File: src/rtl/fetch_pkg.sv
// fetch_pkg: shared widths and defaults for the instruction-fetch front end
package fetch_pkg;
   localparam int INSTR_W = 32;
   localparam int ADDR_W = 32;
   localparam logic [INSTR_W-1:0] NOP_WORD_DEF = 32'h0000_0000;
   localparam logic [ADDR_W-1:0] PC_STEP = 32'd4;
   localparam logic [ADDR_W-1:0] RESET_PC_DEF = 32'h0000_0000;
endpackage

File: src/rtl/fetch_skid_buf.sv
// fetch_skid_buf: holds the in-flight memory word across a stall so release neither drops nor duplicates it
module fetch_skid_buf
   import fetch_pkg::*;
(
   input  logic               i_clk,
   input  logic               i_reset,
   input  logic               i_stall,
   input  logic               i_redirect,
   input  logic               i_req_valid,
   input  logic [INSTR_W-1:0] i_mem_instr,
   output logic               o_hold_valid,
   output logic [INSTR_W-1:0] o_instr
);
   logic               r_hold_valid;
   logic [INSTR_W-1:0] r_hold_instr;
   // capture only on the first stalled cycle; afterwards the memory is re-reading the next pc
   always_ff @(posedge i_clk) begin
      if (i_reset || i_redirect) r_hold_valid <= 1'b0;
      else if (!i_stall) r_hold_valid <= 1'b0;
      else if (i_req_valid && !r_hold_valid) begin
         r_hold_valid <= 1'b1;
         r_hold_instr <= i_mem_instr;
      end
   end
   assign o_hold_valid = r_hold_valid;
   assign o_instr = r_hold_valid ? r_hold_instr : i_mem_instr;
endmodule

File: src/rtl/fetch_unit.sv
// fetch_unit: PC sequencing, redirect/stall handling and IF/ID bundle over a 1-cycle-latency instruction memory
module fetch_unit
   import fetch_pkg::*;
#(
   parameter logic [ADDR_W-1:0]  RESET_PC  = RESET_PC_DEF,
   parameter int                 MEM_BYTES = 1024,
   parameter logic [INSTR_W-1:0] NOP_WORD  = NOP_WORD_DEF
)
(
   input  logic               i_clk,
   input  logic               i_reset,
   input  logic               i_stall,
   input  logic               i_redirect_valid,
   input  logic [ADDR_W-1:0]  i_redirect_target,
   output logic [ADDR_W-1:0]  o_imem_addr,
   input  logic [INSTR_W-1:0] i_imem_instr,
   output logic               o_if_valid,
   output logic [INSTR_W-1:0] o_if_instr,
   output logic [ADDR_W-1:0]  o_if_pc,
   output logic [ADDR_W-1:0]  o_if_pc_plus4,
   output logic               o_misalign_err
);
   localparam logic [ADDR_W-1:0] ADDR_MASK = ADDR_W'(MEM_BYTES - 1);
   logic [ADDR_W-1:0]  r_pc, r_req_pc, r_if_pc, r_if_pc_plus4;
   logic               r_req_valid, r_if_valid, r_misalign;
   logic [INSTR_W-1:0] r_if_instr, w_instr;
   logic               w_hold_valid;
   fetch_skid_buf u_skid (
      .i_clk        (i_clk),
      .i_reset      (i_reset),
      .i_stall      (i_stall),
      .i_redirect   (i_redirect_valid),
      .i_req_valid  (r_req_valid),
      .i_mem_instr  (i_imem_instr),
      .o_hold_valid (w_hold_valid),
      .o_instr      (w_instr)
   );
   // reset beats redirect beats stall; otherwise retire the in-flight request and issue the next pc
   always_ff @(posedge i_clk) begin
      if (i_reset) begin
         r_pc          <= RESET_PC;
         r_req_pc      <= '0;
         r_req_valid   <= 1'b0;
         r_if_valid    <= 1'b0;
         r_if_instr    <= NOP_WORD;
         r_if_pc       <= '0;
         r_if_pc_plus4 <= PC_STEP;
         r_misalign    <= 1'b0;
      end else if (i_redirect_valid) begin
         r_pc        <= {i_redirect_target[ADDR_W-1:2], 2'b00} & ADDR_MASK;
         r_req_valid <= 1'b0;
         r_if_valid  <= 1'b0;
         r_if_instr  <= NOP_WORD;
         if (|i_redirect_target[1:0]) r_misalign <= 1'b1;
      end else if (!i_stall) begin
         r_if_valid    <= r_req_valid;
         r_if_instr    <= r_req_valid ? w_instr : NOP_WORD;
         r_if_pc       <= r_req_pc;
         r_if_pc_plus4 <= r_req_pc + PC_STEP;
         r_req_pc      <= r_pc;
         r_req_valid   <= 1'b1;
         r_pc          <= (r_pc + PC_STEP) & ADDR_MASK;
      end
   end
   assign o_imem_addr    = r_pc;
   assign o_if_valid     = r_if_valid;
   assign o_if_instr     = r_if_instr;
   assign o_if_pc        = r_if_pc;
   assign o_if_pc_plus4  = r_if_pc_plus4;
   assign o_misalign_err = r_misalign;
endmodule

File: config.mk
export PLATFORM = ihp-sg13g2
export DESIGN_NAME = fetch_unit
export DESIGN_NICKNAME = d
export VERILOG_FILES = /design/src/rtl/fetch_pkg.sv /design/src/rtl/fetch_skid_buf.sv /design/src/rtl/fetch_unit.sv
export SDC_FILE = /design/constraint.sdc
export NUM_CORES = 1
export LEC_CHECK = 0
export BUFFER_PORTS_ARGS = -buffer_cell sg13g2_buf_2
export CORE_ASPECT_RATIO = 1.1
export CORE_MARGIN = 20
export CORE_UTILIZATION = 48
export DETAILED_ROUTE_END_ITERATION = 10
export GPL_ROUTABILITY_DRIVEN = 0
export PLACE_DENSITY = 0.81
export SETUP_SLACK_MARGIN = 0.5
export SLEW_MARGIN = 5
export SYNTH_ARGS = -nofsm -noshare
export SYNTH_HDL_FRONTEND = slang
export SYNTH_SLANG_ARGS = --single-unit
File: constraint.sdc
create_clock -name i_clk -period 2.85 [get_ports i_clk]
set_clock_uncertainty 0.15 [all_clocks]
set_input_delay 0.4275 -clock i_clk [delete_from_list [all_inputs] [get_ports i_clk]]
set_output_delay 0.4275 -clock i_clk [all_outputs]
set_load 0.01 [all_outputs]
==> key figures, run 1 <==
Global routing
  – Metal4 GRT Util: 0
  – First-pass GRT wire length: 26.2 mm
  – Largest net degree at the start of global routing: 17
  – Initial antenna violation count: 0
  – Metal2 usage: 0.188
  – Metal3 Resource Use GR: 0.125
  – Gr busiest metal: Metal2
  – Total grt overflow: 0
  – Vias in the first global route: 3860
  – GRT Overall Usage: 0.0766

Timing
  – Final hold slack: 92.6 ps
  – Setup TNS: 0 ps
  – Final setup vio count: 0
  – Worst Tran Pin Value: 453 ps
  – Highest clock rate: 0.626 GHz
  – Fin. Hold Viols: 0
  – Slew Limit Fails: 0
  – RSZ-0062 raised after global routing: false
  – Final period util: 0.561
  – Max-fanout violation count: 1
  – Rel. slew slack: 0.819
  – Min cycle time layout: about 1600 ps

Status
  – Violated checks: fanout limit
  – Status: finished with violations

Floorplanning
  – Die X: 168 um
  – TAP cells: 0
  – Initial core utilization: 0.499
  – Ports: 198
  – Core area: about 17000 um2
  – Rows: 36
  – Die ar.: between 30000 and 40000 um2
  – Die H: ~180 um

Yosys
  – Synth area leaders: dfrbpq_1 57%, buf_1 7.8%, mux2_1 6.7%
  – Synthesis warning total: 1
  – Average size of a mapped cell: 17.4 um2
  – Post-synthesis sequential area ratio: 0.569
  – Synthesized flop and latch total: 101
  – Mapped cell area: 8690 um2
  – Yosys top cell area share: 0.569
  – Dominant cell type by area after synthesis: dfrbpq_1
  – Post-Syn Instances: around 500
  – Unique masters post-synth: 27
  – Synth Flop Type: dfrbpq_1

Clock network
  – CTS max path bufs: 2
  – H-tree depth: 4
  – Clock transition at the registers of the reported paths: 40 ps
  – Worst skew pair latency: around 350 ps
  – CTS tree: built
  – Hold_buf cts: 0
  – Post-CTS Resized: 0
  – Total CTS buffers: 17
  – Postcts setup bufs: 0
  – Clock Root Buffer: buf_4
  – Sink Count: 101

Worst hold path
  – Worst Hold Launch: i_reset
  – Class of the worst hold path: in -> reg

Critical path
  – CP Max Fanout: 8
  – Worst setup startpoint: i_reset
  – Critical Path AT: 1670 ps
  – Critical Path RT: 2920 ps
  – WS Path Type: in -> reg
  – Critical-path cell list: buf_2 > nor2_2 > and2_1 > nand3b_1 > buf_1 > mux2_1
  – CP max stage cell: nand3b_1
  – Reg-to-reg critical path startpoint: u_skid.o_hold_valid
  – Critical path endpoint category: register
  – Slowest stage delay, CP: 420 ps
  – CP startpoint kind: primary input

Drt
  – Drc violations: 0
  – Routed wire length: 17.0 mm
  – Drt pass-1 iters: 4
  – Wirelength per Cell: 23.1 um
  – DRT iter0 DRCs: 128
  – Total number of vias: 3511
  – Vias per cell: 4.77
  – Antenna-violating nets left: 0

Layout
  – Final design utilization: 0.617
  – Share of cells above drive strength 1: 0.166
  – Commonest non-fill, non-tap cell in the layout: buf_2
  – Most frequent cells in the layout: 104 x buf_2, 101 x dfrbpq_1, 101 x tiehi, 73 x nand2_1, 71 x tielo
  – Post-route insts no fill: 736
  – Synthesis-to-layout area growth: 23.7%
  – Number of antenna diodes: 0
  – Total Nets Final: 795

Pwr
  – Total power draw: 3100 uW
  – Worst ir drop on vdd: 3.01 mV
  – P_leak: 0.476 uW
  – Pwr/cell area: between 200 and 300 nW/um2

Placement
  – Cells after DPL: 708
  – Port Buffers: between 100 and 150
  – DP HPWL: around 14 mm

Job
  – Max-Cap Viols: 0
[flip-flops by register name, summed over array words and instances, names as in the netlist]
name                 cells
u_skid.r_hold_instr     32
r_req_valid              1
o_if_pc_plus4            9
o_if_pc                  8
r_req_pc                 8
o_if_instr              32
o_imem_addr              8
o_if_valid               1
o_misalign_err           1
u_skid.o_hold_valid      1
[final cells by class]
type,count,area (um2)
fill,880,6680
sequential,101,4950
multi-input combinational,291,2880
tie,172,1250
timing repair buffer,138,1190
clock buffer,17,392
clock inverter,11,59.9
inverter,6,32.7
[worst max-delay path: cells and delay by family]
family / cells / cell delay [ps]
muxes: 1 / 190
and+or+nand+nor: 3 / 680
buffers and inverters: 2 / 370
[per-layer routing]
layer | part of all wire | routed length, um
Metal5 | 0 | 0
Metal4 | 0.0084 | 142
Metal3 | 0.45 | 7660
Metal2 | 0.54 | 9200
[through the flow]
| stage | instance area (um2) | setup slack [ps] |
|---|---|---|
| 6_report | 10800 | 1250 |
| 5_1_grt | 10800 | 1060 |
| 4_1_cts | 10800 | 1160 |
| 3_5_place_dp | 10300 | 851 |
| 3_3_place_gp | 10300 | 870 |
| 2_1_floorplan | 9930 | 1430 |
[worst paths after layout]
| path | slack, ps | end | cells past startpoint |
|---|---|---|---|
| min | 90 | o_misalign_err | 2 |
| max reg2reg | 1410 | o_if_instr[23] | 7 |
| max | 1250 | u_skid.r_hold_instr[17] | 6 |
| min reg2reg | 130 | o_if_instr[28] | 2 |
[cell usage after synthesis (2+ instances only)]
library cell and n:
a21oi_1 62, and2_1 3, and4_1 2, buf_1 94
buf_4 2, buf_8 4, dfrbpq_1 101, inv_1 6
mux2_1 32, nand2_1 73, nand3_1 4, nand3b_1 3
nor2_1 8, nor2b_1 34, nor3_1 5, o21ai_1 46
xnor2_1 9, xor2_1 4
[power breakdown]
| group | switching [uW] | total, uW | internal, uW |
|---|---|---|---|
| clock | 350 | 787 | 436 |
| sequential | 44.2 | 2110 | 2060 |
| combinational | 109 | 205 | 95.9 |
| total | 503 | 3100 | 2600 |
[logic make-up (layout without fill, tap and decap cells)]
kind of cell / Yosys count / in the layout / share of synthesized area
buf+inv: 107 / 172 / 0.0975
simple gates: 137 / 137 / 0.129
flops: 101 / 101 / 0.569
xor+xnor: 13 / 13 / 0.0217
mux: 32 / 32 / 0.0668
compound gates: 109 / 109 / 0.114
other cells: 2 / 172 / 0.00167
No activity file was read; power rests on OpenSTA's default activity.
==> run 2: changes to the inputs <==
==> constraint.sdc (replaced) <==
create_clock -name i_clk -period 1.5 [get_ports i_clk]
set_clock_uncertainty 0.15 [all_clocks]
set_input_delay 0.225 -clock i_clk [delete_from_list [all_inputs] [get_ports i_clk]]
set_output_delay 0.225 -clock i_clk [all_outputs]
set_load 0.01 [all_outputs]
==> run 2 against run 1 <==
  * The flow still finishes with violations (fanout limit)
  * Register-to-register slack worse by 970 ps
  * Sequential share of layout area is 7.7 points lower
  * Clock power is 97% higher
  * Clock-buffer cell count is 4 higher
  * Highest routed layer unchanged
==> key figures, run 2 (synthesized netlist as in run 1, its figures left out) <==
Status
  – Status: finished with violations
  – Violated checks: fanout limit

Timing
  – RSZ-0062 raised after global routing: true
  – Final period util: 0.709
  – Fin. Hold Viols: 0
  – Post-route setup slack: ~440 ps
  – Worst Tran Pin Value: 273 ps
  – Final setup vio count: 0
  – Max-fanout violation count: 1
  – Setup TNS: 0 ps
  – Min cycle time layout: 1060 ps
  – Highest clock rate: 0.941 GHz
  – Slew Limit Fails: 0
  – Final hold slack: between 30 and 40 ps
  – Rel. slew slack: 0.891

Critical path
  – Critical Path RT: 1580 ps
  – Critical-path cell list: buf_2 > nand3_1 > buf_1 > nor3_2 > xnor2_1 > a21oi_1
  – CP startpoint kind: register
  – Critical Path AT: approximately 1100 ps
  – Critical path endpoint category: register
  – CP Max Fanout: 4
  – WS Path Type: reg -> reg
  – Slowest stage delay, CP: about 200 ps
  – CP max stage cell: dfrbpq_2

Floorplanning
  – Die X: 168 um
  – Core area: 17400 um2
  – TAP cells: 0
  – Initial core utilization: 0.499
  – Ports: ~200
  – Die H: 181 um
  – Die ar.: 30500 um2
  – Rows: 36

Drt
  – Drc violations: 0
  – Wirelength per Cell: about 24 um
  – DRT iter0 DRCs: 220
  – Drt pass-1 iters: 4
  – Antenna-violating nets left: 0
  – Total number of vias: 4253
  – DRT Metal2 WL: around 13 mm
  – Total length of routed Metal3 wires: approximately 8.4 mm
  – Metal4 WL: 300 um
  – Routed wire length: between 20 and 25 mm
  – Vias per cell: ~4.8

Placement
  – DP HPWL: 14.5 mm
  – Pre-CTS setup slack: ~76 ps
  – Post-DP Area: 10500 um2
  – Port Buffers: 104

Layout
  – Design area: around 13000 um2
  – Total Nets Final: 938
  – Synthesis-to-layout area growth: 50.6%
  – Most frequent cells in the layout: 106 x buf_1, 101 x tiehi, 87 x buf_2, 73 x nand2_1, 71 x tielo
  – Number of antenna diodes: 0
  – FILL cells: 700
  – Commonest non-fill, non-tap cell in the layout: buf_1
  – Share of cells above drive strength 1: 0.228

Clock network
  – CTS tree: built
  – Sink Count: 101
  – Total CTS buffers: 17
  – Worst skew pair latency: 340 ps
  – Clock transition at the registers of the reported paths: 40 ps
  – Clock Root Buffer: buf_4
  – CTS max path bufs: 2
  – H-tree depth: 4

Global routing
  – Gr busiest metal: Metal2
  – Vias in the first global route: 4368
  – Metal2 usage: 0.236
  – Total grt overflow: 0
  – Metal3 Resource Use GR: 0.128
  – First-pass GRT wire length: roughly 30 mm
  – Metal4 GRT Util: 0.00177
  – Initial antenna violation count: 0
  – GRT Overall Usage: 0.0884
  – Largest net degree at the start of global routing: 17

Job
  – Max-Cap Viols: 0

Pwr
  – Pwr/cell area: between 400 and 500 nW/um2
  – Internal: 5100 uW
  – Total power draw: a little over 6000 uW
  – Psw: 1040 uW
  – Switching portion of total power: 0.169
  – Comb pwr share: 0.092
  – Seq pwr share: 0.656
  – P_leak: between 0.3 and 0.4 uW
  – Worst ir drop on vdd: 7.71 mV
  – Clock share of power: 0.253

Worst hold path
  – Class of the worst hold path: in -> reg
run 2: path summary, 6_finish.rpt:
| path | endpoint | cells after the start | slack [ps] | start |
|---|---|---|---|---|
| min | o_imem_addr[8] | 4 | 40 | i_reset |
| min reg2reg | o_if_instr[1] | 2 | 160 | o_if_instr[1] |
| max | o_imem_addr[8] | 6 | 440 | o_imem_addr[5] |
| max reg2reg | o_imem_addr[8] | 6 | 440 | o_imem_addr[5] |
run 2: layer usage:
metal   vias up  part of all wire
Metal4        0             0.014
Metal3       65              0.39
Metal5        -                 0
Metal2     1933              0.59
Metal1     2255                 -
run 2: metrics by stage:
stage / utilization / instances
after floorplan: - / 671
after global placement: 0.600 / 718
after detailed placement: 0.600 / 718
after CTS: 0.715 / 858
after global routing: 0.751 / 883
final: 0.751 / 883
run 2: critical path, delay by kind of cell, from the launching register on:
family                 cells  cell delay (ps)
AND/OR/NAND/NOR            2              230
AO/OA/AOI/OAI              1               70
flip-flops                 1              200
buffers and inverters      2              200
XOR/XNOR                   1              110
run 2: layout make-up:
class                   instances  area, um2  share of cell area
clock buffers                  21        421              0.0321
clock inverters                11       59.9             0.00457
inverters                       6       32.7             0.00249
multi-input cells             291       2950               0.225
flip-flops and latches        101       5010               0.383
tie cells                     172       1250              0.0953
repair buffers                281       3370               0.258
run 2: timing repair:
item	4_1_cts	5_1_grt
pin swaps	2	15
endpoints found under the setup margin	121	127
gates resized for setup	59	61
hold buffers	44	0
endpoints found under the hold margin	71	0
setup buffers	64	25
run 2: power groups by stage:
stage | Sequential, uW | Combinational [uW] | Clock (uW)
after floorplan | 4030 | 302 | 0
after global placement | 4040 | 374 | 0
after detailed placement | 4050 | 388 | 0
after CTS | 4020 | 513 | 1570
after global routing | 4040 | 615 | 1690
final | 4020 | 563 | 1550
==> run 3: changes to the inputs <==
--- a/config.mk
+++ b/config.mk
@@ -5,10 +5,11 @@
 export SDC_FILE = /design/constraint.sdc
 export NUM_CORES = 1
 export LEC_CHECK = 0
+export ABC_AREA = 1
 export BUFFER_PORTS_ARGS = -buffer_cell sg13g2_buf_2
 export CORE_ASPECT_RATIO = 1.1
 export CORE_MARGIN = 20
-export CORE_UTILIZATION = 48
+export CORE_UTILIZATION = 46
 export DETAILED_ROUTE_END_ITERATION = 10
 export GPL_ROUTABILITY_DRIVEN = 0
 export PLACE_DENSITY = 0.81
==> constraint.sdc (replaced) <==
create_clock -name i_clk -period 0.9 [get_ports i_clk]
set_clock_uncertainty 0.15 [all_clocks]
set_input_delay 0.135 -clock i_clk [delete_from_list [all_inputs] [get_ports i_clk]]
set_output_delay 0.135 -clock i_clk [all_outputs]
set_load 0.01 [all_outputs]
==> run 3 against run 2 <==
  * Synthesized area up 1.4%
  * Clock-buffer cell count did not move
  * Power up 110%
  * Setup slack worse by 790 ps
  * Register-to-register slack worse by 790 ps
  * The flow finishes with violations (hold timing, fanout limit, setup timing)
  * Sequential power grew 70%
==> key figures, run 3 <==
Status
  – Violated checks: hold timing, fanout limit, setup timing
  – Status: finished with violations

Clock network
  – H-tree depth: 4
  – CTS tree: built
  – Clock Root Buffer: buf_8
  – Worst skew pair latency: 310 ps
  – Sink Count: 101
  – CTS max path bufs: 2
  – Total CTS buffers: 17
  – Clock transition at the registers of the reported paths: approximately 30 ps

Floorplanning
  – Initial core utilization: 0.479
  – Die X: around 170 um
  – TAP cells: 0
  – Die H: 185 um
  – Rows: 37
  – Ports: 198
  – Core area: approximately 18000 um2
  – Die ar.: 31900 um2

Timing
  – Fin. Hold Viols: 72
  – Worst Tran Pin Value: 209 ps
  – Highest clock rate: 0.797 GHz
  – Rel. slew slack: 0.917
  – Post-route setup slack: -354 ps
  – Max-fanout violation count: 1
  – Min cycle time layout: 1250 ps
  – Final period util: 1.39
  – RSZ-0062 raised after global routing: true
  – Slew Limit Fails: 0
  – Final hold slack: -125 ps
  – Final setup vio count: about 90

Yosys
  – Average size of a mapped cell: 15.1 um2
  – Mapped cell area: slightly below 9000 um2
  – Synth Flop Type: dfrbpq_1
  – Main combinational cell family by area after synthesis: compound AO/OA/AOI/OAI gates
  – Synth area leaders: dfrbpq_1 56%, nand2_1 8.2%, o21ai_1 8.0%
  – Post-Syn Instances: about 600
  – Post-synthesis sequential area ratio: 0.561
  – Synth top cells by count: 101 x dfrbpq_1, 99 x nand2_1, 95 x buf_1
  – Dominant cell type by area after synthesis: dfrbpq_1
  – Unique masters post-synth: 24
  – Post-synthesis compound-gate area fraction: 0.157
  – Synthesis warning total: 1
  – Synthesized flop and latch total: 101
  – Yosys top cell area share: 0.561
  – Mux contribution to synthesized area: 0.0165
  – Xor and xnor area share after synthesis: 0.00823
  – Area share of and/or/nand/nor cells after synthesis: 0.122
  – Top-count cell post-synth: dfrbpq_1

Drt
  – Wirelength per Cell: 36.7 um
  – Vias per cell: 6.08
  – DRT iter0 DRCs: ~860
  – Drc violations: 0
  – Total number of vias: 6084
  – Total length of routed Metal3 wires: 12.4 mm
  – DRT Metal2 WL: approximately 19 mm
  – Drt pass-1 iters: 4
  – Metal4 WL: 5.37 mm
  – Routed wire length: 36.7 mm
  – Antenna-violating nets left: 0

Worst hold path
  – Class of the worst hold path: in -> reg

Global routing
  – First-pass GRT wire length: around 43 mm
  – Initial antenna violation count: 0
  – GRT Overall Usage: 0.125
  – Vias in the first global route: 5364
  – Total grt overflow: 0
  – Largest net degree at the start of global routing: 17

Job
  – Max-Cap Viols: 0

Placement
  – Port Buffers: 104
  – Cells after DPL: 843
  – DP HPWL: 15.3 mm

Critical path
  – CP Max Fanout: 2
  – Critical path endpoint category: register
  – WS Path Type: reg -> reg
  – Critical Path AT: 1280 ps
  – CP startpoint kind: register
  – Critical Path RT: ~930 ps

Layout
  – Share of cells above drive strength 1: 0.443
  – Total Nets Final: 1055
  – Commonest non-fill, non-tap cell in the layout: buf_1
  – Synthesis-to-layout area growth: 82.6%
  – Number of antenna diodes: 0
  – Post-route insts no fill: 1000
  – Final design utilization: 0.875
  – Most frequent cells in the layout: 119 x buf_1, 101 x tiehi, 97 x buf_8, 78 x o21ai_1, 71 x tielo

Pwr
  – Worst ir drop on vdd: 10.3 mV
  – P_leak: 0.375 uW
  – Pwr/cell area: slightly below 800 nW/um2
[run 3: report_power, final]
part           switching [uW]  internal [uW]  total [uW]
Combinational             729            653        1380
Sequential                244           6610        6850
Clock                    1620           2750        4370
Total                    2590          10000       12600
[run 3: layer usage]
metal   track usage  part of all wire  up-vias
Metal5            0           0.00019        -
Metal4       0.0186              0.15        2
Metal2        0.346              0.52     2978
Metal1            -                 -     2527
Metal3        0.158              0.34      577
[run 3: final cells by class]
class,count,area (um2)
clock inverters,11,59.9
tie cells,172,1250
inverters,78,562
multi-input cells,303,3200
repair buffers,314,5190
flip-flops and latches,101,5060
clock buffers,21,778
fillers,410,2300
[run 3: repair_timing]
item                                   CTS  global route
gates resized for setup                270            78
setup buffers                           78            47
pin swaps                               62            55
setup endpoints to repair              160           160
endpoints found under the hold margin   76            75
[run 3: cells by family (layout without fill, tap and decap cells)]
family                 count (synthesis)  in the layout
XOR/XNOR                               5              5
AND/OR/NAND/NOR                      140            140
AO/OA/AOI/OAI                        150            150
other                                  2            172
flip-flops                           101            101
multiplexers                           8              8
buffers and inverters                178            424
[run 3: path summary, 6_finish.rpt]
path / start / endpoint / depth (start not counted) / slack (ps)
max: r_req_pc[3] / o_if_pc_plus4[9] / 8 / -350
min: i_imem_instr[21] / u_skid.r_hold_instr[21] / 3 / -130
max reg2reg: r_req_pc[3] / o_if_pc_plus4[9] / 8 / -350
min reg2reg: o_if_instr[12] / o_if_instr[12] / 2 / 160
[run 3: through the flow]
stage / setup WS (ps) / setup TNS, ps / area (um2) / total power [uW]
2_1_floorplan: -190 / -5910 / 10600 / 7310
5_1_grt: -369 / -18250 / 16100 / 12900
6_report: -354 / -15420 / 16100 / 12600
4_1_cts: -130 / -3930 / 15000 / 12000
3_3_place_gp: -214 / -14400 / 11400 / 7500
3_5_place_dp: -261 / -16360 / 11400 / 7540
[run 3: critical path: stages (launching register included)]
cell and delay, ps:
dfrbpq_1 190, nand3_1 180, nor2_2 110, nand3_1 120
buf_1 100, nor2_2 70, nand2_2 90, nand2b_1 60
nor2_1 60
